==> src/rtl/rlh_pkg.sv <==
// Shared definitions for the run-length histogram.
//   - rlh_state_e : control FSM states (clear sweep, counting, final commit, hold)
//   - Def*        : default values for the NUM_BINS / FRAME_LEN / BIN_W parameters
package rlh_pkg;

  localparam int unsigned DefNumBins  = 16;
  localparam int unsigned DefFrameLen = 1024;
  localparam int unsigned DefBinW     = 10;

  typedef enum logic [1:0] {
    StClear = 2'd0,
    StRun   = 2'd1,
    StFlush = 2'd2,
    StDone  = 2'd3
  } rlh_state_e;

endpackage

==> src/rtl/rlh_bin_bank.sv <==
// Histogram bin storage with saturating increment, single-bin clear port and a registered read
// port that bypasses the write performed in the same cycle.
// Ports:
//   clk, rst_n           clock, asynchronous active-low reset (zeroes all bins and rd_data)
//   clr_en, clr_addr     zero bin clr_addr this cycle (wins over an increment)
//   inc_en, inc_addr     saturating +1 on bin inc_addr this cycle
//   rd_addr, rd_data     rd_data = bin[rd_addr] as it stands after this clock edge
//   clip                 (RLH_SAT_FLAG_EN only) an increment this cycle hit saturation
module rlh_bin_bank
  import rlh_pkg::*;
#(
  parameter int unsigned NUM_BINS = DefNumBins,
  parameter int unsigned BIN_W    = DefBinW
) (
  input  logic                        clk,
  input  logic                        rst_n,
  input  logic                        clr_en,
  input  logic [$clog2(NUM_BINS)-1:0] clr_addr,
  input  logic                        inc_en,
  input  logic [$clog2(NUM_BINS)-1:0] inc_addr,
  input  logic [$clog2(NUM_BINS)-1:0] rd_addr,
  output logic [BIN_W-1:0]            rd_data
`ifdef RLH_SAT_FLAG_EN
  ,
  output logic                        clip
`endif
);

  logic [BIN_W-1:0] bins_q [NUM_BINS];
  logic [BIN_W-1:0] inc_val;
  logic             inc_full;
  logic [BIN_W-1:0] rd_next;

  assign inc_full = &bins_q[inc_addr];
  assign inc_val  = inc_full ? bins_q[inc_addr] : bins_q[inc_addr] + 1'b1;

`ifdef RLH_SAT_FLAG_EN
  assign clip = inc_en && !clr_en && inc_full;
`endif

  always_ff @(posedge clk or negedge rst_n) begin
    if (!rst_n) begin
      for (int i = 0; i < NUM_BINS; i++) begin
        bins_q[i] <= '0;
      end
    end else if (clr_en) begin
      bins_q[clr_addr] <= '0;
    end else if (inc_en) begin
      bins_q[inc_addr] <= inc_val;
    end
  end

  // Read data reflects the array after this edge, so same-cycle writes are forwarded.
  always_comb begin
    rd_next = bins_q[rd_addr];
    if (clr_en && (clr_addr == rd_addr)) begin
      rd_next = '0;
    end else if (inc_en && (inc_addr == rd_addr)) begin
      rd_next = inc_val;
    end
  end

  always_ff @(posedge clk or negedge rst_n) begin
    if (!rst_n) begin
      rd_data <= '0;
    end else begin
      rd_data <= rd_next;
    end
  end

endmodule

==> src/rtl/run_length_histogram.sv <==
// Run-length histogram of a serial bit stream. Each frame of FRAME_LEN valid bits is split into
// runs of equal bits; bin k counts runs of length k+1, longer runs land in the last bin.
// Optional feature: define RLH_SAT_FLAG_EN to add the sticky sat_flag output.
// Ports:
//   clk, rst_n     clock, asynchronous active-low reset (state forced to RUN, bins zeroed)
//   hist_init      start a clear sweep next cycle, aborting any frame in progress
//   data_valid     qualifies data_in; gaps pause the run
//   data_in        serial data bit
//   rd_addr        bin select; rd_data shows bin[rd_addr] one cycle later
//   rd_data        selected bin value
//   busy           high while the clear sweep runs
//   frame_done     one-cycle pulse once the final run of a frame is committed
//   sat_flag       (RLH_SAT_FLAG_EN only) sticky: some increment was clipped
module run_length_histogram
  import rlh_pkg::*;
#(
  parameter int unsigned NUM_BINS  = DefNumBins,
  parameter int unsigned FRAME_LEN = DefFrameLen,
  parameter int unsigned BIN_W     = DefBinW
) (
  input  logic                        clk,
  input  logic                        rst_n,
  input  logic                        hist_init,
  input  logic                        data_valid,
  input  logic                        data_in,
  input  logic [$clog2(NUM_BINS)-1:0] rd_addr,
  output logic [BIN_W-1:0]            rd_data,
  output logic                        busy,
  output logic                        frame_done
`ifdef RLH_SAT_FLAG_EN
  ,
  output logic                        sat_flag
`endif
);

  localparam int unsigned AddrW = $clog2(NUM_BINS);
  localparam int unsigned RunW  = $clog2(NUM_BINS + 1);
  localparam int unsigned CntW  = $clog2(FRAME_LEN + 1);

  rlh_state_e      state_q, state_d;
  logic [RunW-1:0] run_len_q, run_len_d;
  logic [CntW-1:0] bit_cnt_q, bit_cnt_d;
  logic            prev_q, prev_d;
  logic [AddrW-1:0] clr_idx_q, clr_idx_d;
  logic            frame_done_d;

  logic            clr_en;
  logic            inc_en;
  logic [AddrW-1:0] run_bin;

  // run_len never exceeds NUM_BINS, so run_len-1 always fits a bin address.
  assign run_bin = AddrW'(run_len_q - RunW'(1));
  assign busy    = (state_q == StClear);

  always_comb begin
    state_d      = state_q;
    run_len_d    = run_len_q;
    bit_cnt_d    = bit_cnt_q;
    prev_d       = prev_q;
    clr_idx_d    = clr_idx_q;
    frame_done_d = 1'b0;
    clr_en       = 1'b0;
    inc_en       = 1'b0;

    if (hist_init) begin
      // Pending run is dropped: no increment is issued this cycle.
      state_d   = StClear;
      run_len_d = '0;
      bit_cnt_d = '0;
      prev_d    = 1'b0;
      clr_idx_d = '0;
    end else begin
      unique case (state_q)
        StClear: begin
          clr_en    = 1'b1;
          clr_idx_d = clr_idx_q + 1'b1;
          if (clr_idx_q == AddrW'(NUM_BINS - 1)) begin
            state_d = StRun;
          end
        end
        StRun: begin
          if (data_valid) begin
            bit_cnt_d = bit_cnt_q + 1'b1;
            prev_d    = data_in;
            // run_len == 0 marks "no previous bit yet" at the start of a frame.
            if (run_len_q == '0) begin
              run_len_d = RunW'(1);
            end else if (data_in != prev_q) begin
              inc_en    = 1'b1;
              run_len_d = RunW'(1);
            end else if (run_len_q != RunW'(NUM_BINS)) begin
              run_len_d = run_len_q + 1'b1;
            end
            if (bit_cnt_q == CntW'(FRAME_LEN - 1)) begin
              state_d = StFlush;
            end
          end
        end
        StFlush: begin
          inc_en       = 1'b1;
          frame_done_d = 1'b1;
          state_d      = StDone;
        end
        StDone: begin
        end
        default: state_d = StRun;
      endcase
    end
  end

  always_ff @(posedge clk or negedge rst_n) begin
    if (!rst_n) begin
      state_q    <= StRun;
      run_len_q  <= '0;
      bit_cnt_q  <= '0;
      prev_q     <= 1'b0;
      clr_idx_q  <= '0;
      frame_done <= 1'b0;
    end else begin
      state_q    <= state_d;
      run_len_q  <= run_len_d;
      bit_cnt_q  <= bit_cnt_d;
      prev_q     <= prev_d;
      clr_idx_q  <= clr_idx_d;
      frame_done <= frame_done_d;
    end
  end

`ifdef RLH_SAT_FLAG_EN
  logic clip;

  always_ff @(posedge clk or negedge rst_n) begin
    if (!rst_n) begin
      sat_flag <= 1'b0;
    end else if (hist_init) begin
      sat_flag <= 1'b0;
    end else if (clip) begin
      sat_flag <= 1'b1;
    end
  end
`endif

  rlh_bin_bank #(
    .NUM_BINS (NUM_BINS),
    .BIN_W    (BIN_W)
  ) u_bin_bank (
    .clk      (clk),
    .rst_n    (rst_n),
    .clr_en   (clr_en),
    .clr_addr (clr_idx_q),
    .inc_en   (inc_en),
    .inc_addr (run_bin),
    .rd_addr  (rd_addr),
    .rd_data  (rd_data)
`ifdef RLH_SAT_FLAG_EN
    ,
    .clip     (clip)
`endif
  );

endmodule

==> config.mk <==
export PLATFORM = ihp-sg13g2
export DESIGN_NAME = run_length_histogram
export DESIGN_NICKNAME = d
export VERILOG_FILES = /design/src/rtl/rlh_pkg.sv /design/src/rtl/rlh_bin_bank.sv /design/src/rtl/run_length_histogram.sv
export SDC_FILE = /design/constraint.sdc
export NUM_CORES = 1
export LEC_CHECK = 0
export ABC_AREA = 1
export BUFFER_PORTS_ARGS = -buffer_cell sg13g2_buf_2
export CORE_MARGIN = 18
export CORE_UTILIZATION = 55
export CTS_BUF_LIST = sg13g2_buf_16
export CTS_CLUSTER_DIAMETER = 200
export DETAILED_ROUTE_END_ITERATION = 16
export PLACE_DENSITY = 0.75
export SYNTH_ARGS = -nofsm -noshare
export SYNTH_HDL_FRONTEND = slang
export SYNTH_SLANG_ARGS = --single-unit
==> constraint.sdc <==
create_clock -name clk -period 5.6 [get_ports clk]
set_input_delay 0.28 -clock clk [delete_from_list [all_inputs] [get_ports clk]]
set_output_delay 0.28 -clock clk [all_outputs]
set_load 0.05 [all_outputs]
==> metrics.txt, run 1 <==
Antenna Cells 0; initial antenna violation count 0; Hold Path Cell Cnt 2; final hold vios 0; synthesized-area fraction occupied by and/or/nand/nor cells 24.0%; Final GP Congestion 0.582; Hold Path Class in -> reg; nets 1692; H-tree depth 5; critical path cell sequence buf_1 > inv_1 > nor2_1 > buf_1 > buf_1 > a21oi_1 > nand2_1 > nand2_1 > nand3_1 > nand3_1 > nor3_2 > nand3_1 > nor2b_2 > nand3_1 > nand2_2 > buf_1 > nor2_1 > nor3_1; Post-CTS Setup Repair Bufs 0; detailed-route DRC error count 0; largest net degree at the start of global routing 17; multi-input combinational cell area 0.00938 mm^2; top cell type's share of synthesized area 45.4%; register bit count reported by yosys 194; post-synthesis cell type count 32; fin crit share 65.9%; first-pass GRT wire length 81.7 mm; post-synthesis mux area share 0.173%; Warnings, synthesis 1; RSZ-0062 raised after global routing false; Syn Nets 1556; Metal3 Routed Length 24.0 mm; Syn Inst Count 1547; top-count cell post-synth o21ai_1; top sig layer Metal5; Vias 11900; worst reg-to-reg setup slack 1910 ps; post-synthesis xor/xnor area fraction 0.693%; worst setup path category reg -> reg; CTS Buf Count 49; die area 0.0534 mm^2; share of cells above drive strength 1 10.8%; failing checks fanout limit; cells on worst reg2reg path 18; critical path launch point type register; Initial Utilization 55.8%; Worst EP required 5720 ps; Metal4 wire len 6.08 mm; Chip Width 231 um; average size of a mapped cell 13.5 um^2; outcome finished, violations left; PwrDens 206 mW/mm^2; clk sinks 194; post-synthesis compound-gate area fraction 19.9%; core area 0.0376 mm^2; DR WL/cell 32.3 um; chip height 231 um; CTS Buffer Depth 3; clock-pin slew on the worst setup and hold paths 20 ps; TritonCTS clock tree done; largest area contributor in the netlist dfrbpq_1; vias in the first global route 11200; sequential cell area 0.00950 mm^2; Critical-path top delay cell nand3_1; Cell Rows 51; slowest stage delay, CP 430 ps; worst-skew pair later-pin latency 320 ps; kind of end point of the critical path register; Post-CTS Hold Buffers 0; Cell Area, Placed 0.0214 mm^2; post-synthesis instance area 0.0209 mm^2; Final Max Slew Viols 0; hold slack final 151 ps; Vias/cell 7.04; Root Driver buf_16; Layout area overhead 12.7%; Total GRT Usage 13.2%; # Taps 0; Least-Margin Pin Slew 988 ps; Setup TNS Final 0 ps; Routed Antenna Nets 0; P_leak 1000 nW; fillcell total 1961; DR iter-0 viols 1054; minimum clock period 3690 ps; post-CTS sizing 0; Worst slew margin 60.6%; Data arrival, critical path 3820 ps; worst-case vdd ir drop 5.28 mV; Synth area leaders dfrbpq_1 45%, o21ai_1 11%, nand2_1 7.3%; WL final 54.3 mm; fmax 0.271 GHz; first-pass detailed-route iteration total 5; Post-synth top cells 248 x o21ai_1, 210 x nand2_1, 200 x inv_1; clock skew 43.6 ps; PortBufs 20; Ports 21; pins over their fanout limit 1; top_reg_cell synth dfrbpq_1; final setup violation count 0; register area share after synthesis 45.4%; Max Cap Violations 0; largest family of logic cells by synthesized area simple AND/OR/NAND/NOR gates; gr ovfl total 0; wire length on Metal2 24.0 mm; Finished Cell Area 0.0236 mm^2; DP HPWL 40.8 mm; worst-path maximum fanout 8
[through the flow]
| step | cells | total power [W] | setup slack, ps | utilization, % |
|---|---|---|---|---|
| after floorplan | 1547 | 0.00277 | 3540 | - |
| after global placement | 1632 | 0.00303 | 2340 | 56.9 |
| after detailed placement | 1632 | 0.00305 | 2140 | 56.9 |
| after CTS | 1683 | 0.00482 | 2110 | 62.8 |
| after global routing | 1683 | 0.00500 | 1650 | 62.8 |
| final | 1683 | 0.00485 | 1910 | 62.8 |
[layout by cell type, fill, tap and decap left out, drive strengths merged, types with 9 or more instances in the layout]
master,Yosys,final
dfrbpq,194,194
nor2,129,129
a22oi,54,54
buf,95,229
nand2,305,305
a21oi,124,124
inv,208,210
and2,13,13
a221oi,9,9
o21ai,248,248
nor3,40,40
nand3,90,90
[registers in the layout, indices dropped and copies added (netlist names)]
signal and flops:
u_bin_bank.bins_q 160, frame_done 1, prev_q 1, run_len_q 5, clr_idx_q 4, state_q 2
bit_cnt_q 11, u_bin_bank.rd_data 10
[layout make-up]
class,count,area share [%]
Sequential cell,194,40.3
Multi-Input combinational cell,1050,39.7
Clock buffer,49,9.42
Timing Repair Buffer,180,5.69
Inverter,208,4.87
Clock inverter,2,0.0461
[report_power, final]
part | internal, W | switching [W]
logic | 0.000230 | 0.000746
clock network | 0.00127 | 0.000514
registers | 0.00203 | 0.0000574
[cells by family after synthesis]
family	count (synthesis)
simple gates	598
compound gates	440
buf+inv	303
flops	194
xor+xnor	10
mux	2
[final timing paths]
kind | from | end
min in group asynchronous | rst_n | clr_idx_q[2]
max in group asynchronous | rst_n | u_bin_bank.bins_q[143]
hold / removal | hist_init | bit_cnt_q[0]
setup reg to reg | run_len_q[0] | u_bin_bank.rd_data[6]
setup / recovery | run_len_q[0] | u_bin_bank.rd_data[6]
hold reg to reg | bit_cnt_q[10] | bit_cnt_q[10]
[per-layer routing]
metal	up-vias	global-route usage, %
Metal1	5510	-
Metal2	5468	32.0
Metal3	835	20.9
Metal4	43	1.42
Metal5	-	0.0384
[critical path, delay by kind of cell (launching register included)]
kind            cells  cell delay [ps]
simple gates       12             1940
buf+inv             5             1110
flops               1              310
compound gates      1              120
Power figures use the tool's default switching activity.
==> run 2: changes to the inputs <==
==> constraint.sdc (replaced) <==
create_clock -name clk -period 3.46 [get_ports clk]
set_input_delay 0.173 -clock clk [delete_from_list [all_inputs] [get_ports clk]]
set_output_delay 0.173 -clock clk [all_outputs]
set_load 0.05 [all_outputs]
==> run 2 against run 1 <==
The flow still finishes with violations (fanout limit); non-clock buffer count increased by 7; routed wire length increased by 0.44%; critical path depth unchanged; largest power group unchanged; via count about the same; global-route usage increased by 0.12 points; clock power increased by 62%; sequential share of layout area decreased by 0.10 points; design area increased by 0.25%; die area unchanged.
==> metrics.txt, run 2 (synthesis gave the netlist of run 1 again) <==
outcome finished, violations left; failing checks fanout limit; TritonCTS clock tree done; Max Cap Violations 0; worst-path maximum fanout 8; max reg flops 160; fin cells 1690; placed instance count 1639; first-pass GRT wire length 82.1 mm; die area 0.0534 mm^2; clock-pin slew on the worst setup and hold paths 20 ps; P_leak 997 nW; WL final 54.6 mm; pins over their fanout limit 1; Hold Path Cell Cnt 2; wire length on Metal2 24.1 mm; final setup violation count 0; # Taps 0; minimum clock period 3120 ps; Top reg by flops u_bin_bank.bins_q; Chip Width 231 um; clk sinks 194; Routed Antenna Nets 0; Worst slew margin 72.3%; DR iter-0 viols 1211; final hold vios 0; worst-case vdd ir drop 12.6 mV; RSZ-0062 raised after global routing false; detailed-route DRC error count 0; Regs by FF count u_bin_bank.bins_q (160), bit_cnt_q (11), u_bin_bank.rd_data (10); Metal3 Routed Length 24.5 mm; share of cells above drive strength 1 10.8%; vias in the first global route 11300; kind of end point of the critical path register; PwrDens 333 mW/mm^2; worst setup path category reg -> reg; worst-skew pair later-pin latency 300 ps; core area 0.0376 mm^2; reg-to-reg endpoint u_bin_bank.bins_q[62]; fillcell total 1969; fin crit share 90.0%; Ports 21; Vias/cell 7.02; initial antenna violation count 0; post-CTS sizing 0; CTS Buffer Depth 3; worst reg-to-reg setup slack 340 ps; fmax 0.321 GHz; Metal4 wire len 5.78 mm; critical path launch point type register; H-tree depth 5; Cell Rows 51; Final GP Congestion 0.558; commonest cells after routing, fill and taps aside 248 x o21ai_1, 210 x nand2_1, 202 x inv_1, 194 x dfrbpq_1, 165 x buf_1; CTS Buf Count 49; Hold Path Class in -> reg; Setup TNS Final 0 ps; most common cell after layout, fill and taps aside o21ai_1; cells on worst reg2reg path 18; Final Max Slew Viols 0; Data arrival, critical path 3250 ps; Worst EP required 3600 ps; Antenna Cells 0; DP HPWL 41.2 mm; Vias 11900; Root Driver buf_16; chip height 231 um; Total GRT Usage 13.4%; first-pass detailed-route iteration total 5; gr ovfl total 0; DR WL/cell 32.3 um; Reg2Reg Launch Point run_len_q[0]; PortBufs 20; largest net degree at the start of global routing 17; Least-Margin Pin Slew 695 ps; nets 1699; Post-CTS Setup Repair Bufs 0; Post-CTS Hold Buffers 0; worst hold start hist_init; clock skew 13.2 ps; Layout area overhead 13.0%; Initial Utilization 55.8%; Hold Crit Endpoint bit_cnt_q[1]
==> run 2: layer usage <==
layer | part of all wire, % | global-route usage, % | vias to the layer above
Metal5 | 0.27 | 0.0448 | -
Metal4 | 11 | 1.61 | 26
Metal3 | 45 | 21.3 | 812
Metal2 | 44 | 31.8 | 5506
Metal1 | - | - | 5516
==> run 2: worst max-delay path, stage by stage, from the launching register on <==
cell and delay [ps]:
dfrbpq_1 240, nor2_2 150, inv_2 150, nand2_2 90
nand3_1 340, buf_4 200, nor2_1 70, nor2_1 40
nand3_1 50, nand3_1 190, nor3_2 200, nand3_1 220
nor2b_2 100, nand3_1 220, buf_1 200, nand2_2 70
buf_1 220, nand2_1 120, o21ai_1 80
==> run 2: final cells by class <==
cell class,instances,area (um^2),area share [%]
Sequential cell,194,9500,40.2
Multi-Input combinational cell,1050,9380,39.6
Clock buffer,49,2220,9.39
Timing Repair Buffer,187,1400,5.93
Inverter,208,1150,4.86
Clock inverter,2,10.9,0.0460
==> run 2: worst max-delay path by stage <==
stage,slack (ps),start,depth (start not counted),end
detailed placement,510,run_len_q[0],18,u_bin_bank.bins_q[83]
global placement,620,run_len_q[0],18,u_bin_bank.bins_q[42]
global route,110,run_len_q[0],18,u_bin_bank.bins_q[62]
finish,340,run_len_q[0],18,u_bin_bank.bins_q[62]
floorplan,1400,run_len_q[0],19,u_bin_bank.bins_q[7]
CTS,440,run_len_q[0],18,u_bin_bank.bins_q[113]
==> run 2: where the power goes <==
part           internal (W)  switching (W)
registers           0.00329      0.0000970
clock network       0.00205       0.000829
logic              0.000381        0.00122
==> run 2: through the flow <==
step | worst slack [ps] | power (W) | hold WS [ps] | cell area (um^2) | util [%]
floorplan | 1400 | 0.00448 | 262 | 20900 | -
global placement | 625 | 0.00493 | 273 | 21400 | 57.1
detailed placement | 506 | 0.00495 | 282 | 21400 | 57.1
CTS | 442 | 0.00782 | 23.7 | 23700 | 63.0
global route | 109 | 0.00811 | 37.7 | 23700 | 63.0
finish | 345 | 0.00788 | 71.6 | 23700 | 63.0
==> run 3: changes to the inputs <==
--- a/config.mk
+++ b/config.mk
@@ -12,6 +12,7 @@
 export CTS_BUF_LIST = sg13g2_buf_16
 export CTS_CLUSTER_DIAMETER = 200
 export DETAILED_ROUTE_END_ITERATION = 16
+export HOLD_SLACK_MARGIN = 0.03
 export PLACE_DENSITY = 0.75
 export SYNTH_ARGS = -nofsm -noshare
 export SYNTH_HDL_FRONTEND = slang
==> constraint.sdc (replaced) <==
create_clock -name clk -period 3.46 [get_ports clk]
set_input_delay 0.346 -clock clk [delete_from_list [all_inputs] [get_ports clk]]
set_output_delay 0.346 -clock clk [all_outputs]
set_load 0.05 [all_outputs]
==> run 3 against run 2 <==
Total power rose by 0.39%; non-clock buffer count increased by 1; register-to-register slack lost 90 ps; the run still ends with fanout limit unresolved; critical endpoint unchanged; flip-flop and latch count is the same.
==> metrics.txt, run 3 (synthesis gave the netlist of run 1 again) <==
Data arrival, critical path 3350 ps; largest net degree at the start of global routing 17; outcome finished, violations left; RSZ-0062 raised after global routing false; kind of end point of the critical path register; Top reg by flops u_bin_bank.bins_q; Worst slew margin 69.3%; Cell Area, Placed 0.0215 mm^2; Most common cell on crit path nand2_1; Layout area overhead 13.1%; pins over their fanout limit 1; DR iter-0 viols 1110; Max Cap Violations 0; CTS Buffer Depth 3; worst-path maximum fanout 8; nets 1700; Worst EP required 3610 ps; Vias 11900; worst setup path category reg -> reg; Final GP Congestion 0.547; P_leak 1010 nW; failing checks fanout limit; Root Driver buf_16; Ports 21; most common cell after layout, fill and taps aside o21ai_1; Metal3 Routed Length 24.7 mm; Chip Width 231 um; CTS Buf Count 49; minimum clock period 3200 ps; WL final 54.3 mm; Setup TNS Final 0 ps; Antenna Cells 0; worst-skew pair later-pin latency 310 ps; slowest stage delay, CP 430 ps; critical path cell sequence buf_1 > nand2_1 > nor2_1 > nor2_1 > nand2_1 > nand2_1 > nand2_1 > nor2_1 > nand2_1 > nand3_1 > nor3_2 > nand3_1 > nor2b_2 > nand3_1 > buf_1 > nand2_2 > buf_1 > nand2_1 > o21ai_1; fillcell total 1899; Least-Margin Pin Slew 770 ps; Total GRT Usage 13.2%; fin crit share 92.6%; setup ws final 258 ps; clock skew 23.7 ps; # Taps 0; TritonCTS clock tree done; Cell Rows 51; commonest cells after routing, fill and taps aside 248 x o21ai_1, 209 x nand2_1, 202 x inv_1, 194 x dfrbpq_1, 163 x buf_1; fmax 0.312 GHz; first-pass detailed-route iteration total 5; Initial Utilization 55.8%; top sig layer Metal5; critical path launch point type register; initial antenna violation count 0; H-tree depth 5; gr ovfl total 0; DR WL/cell 32.1 um; Vias/cell 7.03; worst-case vdd ir drop 7.97 mV; chip height 231 um; Hold Path Class in -> reg; die area 0.0534 mm^2; final hold vios 0; DP HPWL 40.5 mm; max reg flops 160; Metal4 wire len 5.71 mm; clock-pin slew on the worst setup and hold paths 20 ps; first-pass GRT wire length 81.1 mm; final setup violation count 0; Regs by FF count u_bin_bank.bins_q (160), bit_cnt_q (11), u_bin_bank.rd_data (10); fin cells 1691; share of cells above drive strength 1 11.2%; vias in the first global route 11100; Critical-path top delay cell nand2_1; Final Max Slew Viols 0; detailed-route DRC error count 0; Finished Cell Area 0.0237 mm^2; wire length on Metal2 23.6 mm; Routed Antenna Nets 0; clk sinks 194; PwrDens 334 mW/mm^2; post-place setup slack 318 ps; PortBufs 20; placed instance count 1640; core area 0.0376 mm^2
## run 3: layout make-up
cell class	count	area, um^2	share of cell area (%)
clock inverters	2	10.9	0.0459
clock buffers	49	2220	9.38
repair buffers	188	1420	6.00
multi-input cells	1050	9390	39.6
inverters	208	1150	4.85
flip-flops and latches	194	9500	40.1
## run 3: per-layer routing
layer | track usage [%] | up-vias
Metal3 | 21.3 | 836
Metal5 | 0.0256 | -
Metal2 | 30.8 | 5490
Metal1 | - | 5534
Metal4 | 1.79 | 36
## run 3: worst max-delay path, delay by kind of cell (launching register included)
| family | cells | cell delay (ps) |
|---|---|---|
| flip-flops | 1 | 260 |
| AO/OA/AOI/OAI | 1 | 70 |
| AND/OR/NAND/NOR | 15 | 2020 |
| buffers and inverters | 3 | 700 |
## run 3: through the flow
stage / hold WS, ps / total power (W) / util (%)
finish: 250 / 0.00791 / 63.1
global route: 222 / 0.00812 / 63.1
detailed placement: 291 / 0.00496 / 57.1
floorplan: 262 / 0.00448 / -
global placement: 281 / 0.00494 / 57.1
CTS: 232 / 0.00785 / 63.0
## run 3: timing repair
| item | in CTS | in global routing |
|---|---|---|
| setup endpoints to repair | 0 | 5 |
| setup buffers | 0 | 0 |
| hold endpoints to repair | 0 | 0 |
| resized for setup | 0 | 3 |
| hold buffers | 0 | 0 |
## run 3: power by group
| part | internal, W | switching [W] | total, W |
|---|---|---|---|
| sequential | 0.00329 | 0.0000901 | 0.00338 |
| clock | 0.00205 | 0.000845 | 0.00290 |
| combinational | 0.000381 | 0.00125 | 0.00163 |
| total | 0.00573 | 0.00218 | 0.00791 |
## run 3: path summary, 6_finish.rpt
kind,from,to,slack (ps),cells past startpoint
max in group asynchronous,rst_n,run_len_q[2],2190,5
max,run_len_q[0],u_bin_bank.bins_q[62],260,19
min in group asynchronous,rst_n,bit_cnt_q[3],260,1
min reg2reg,u_bin_bank.bins_q[118],u_bin_bank.bins_q[118],300,2
max reg2reg,run_len_q[0],u_bin_bank.bins_q[62],260,19
min,data_in,prev_q,250,3
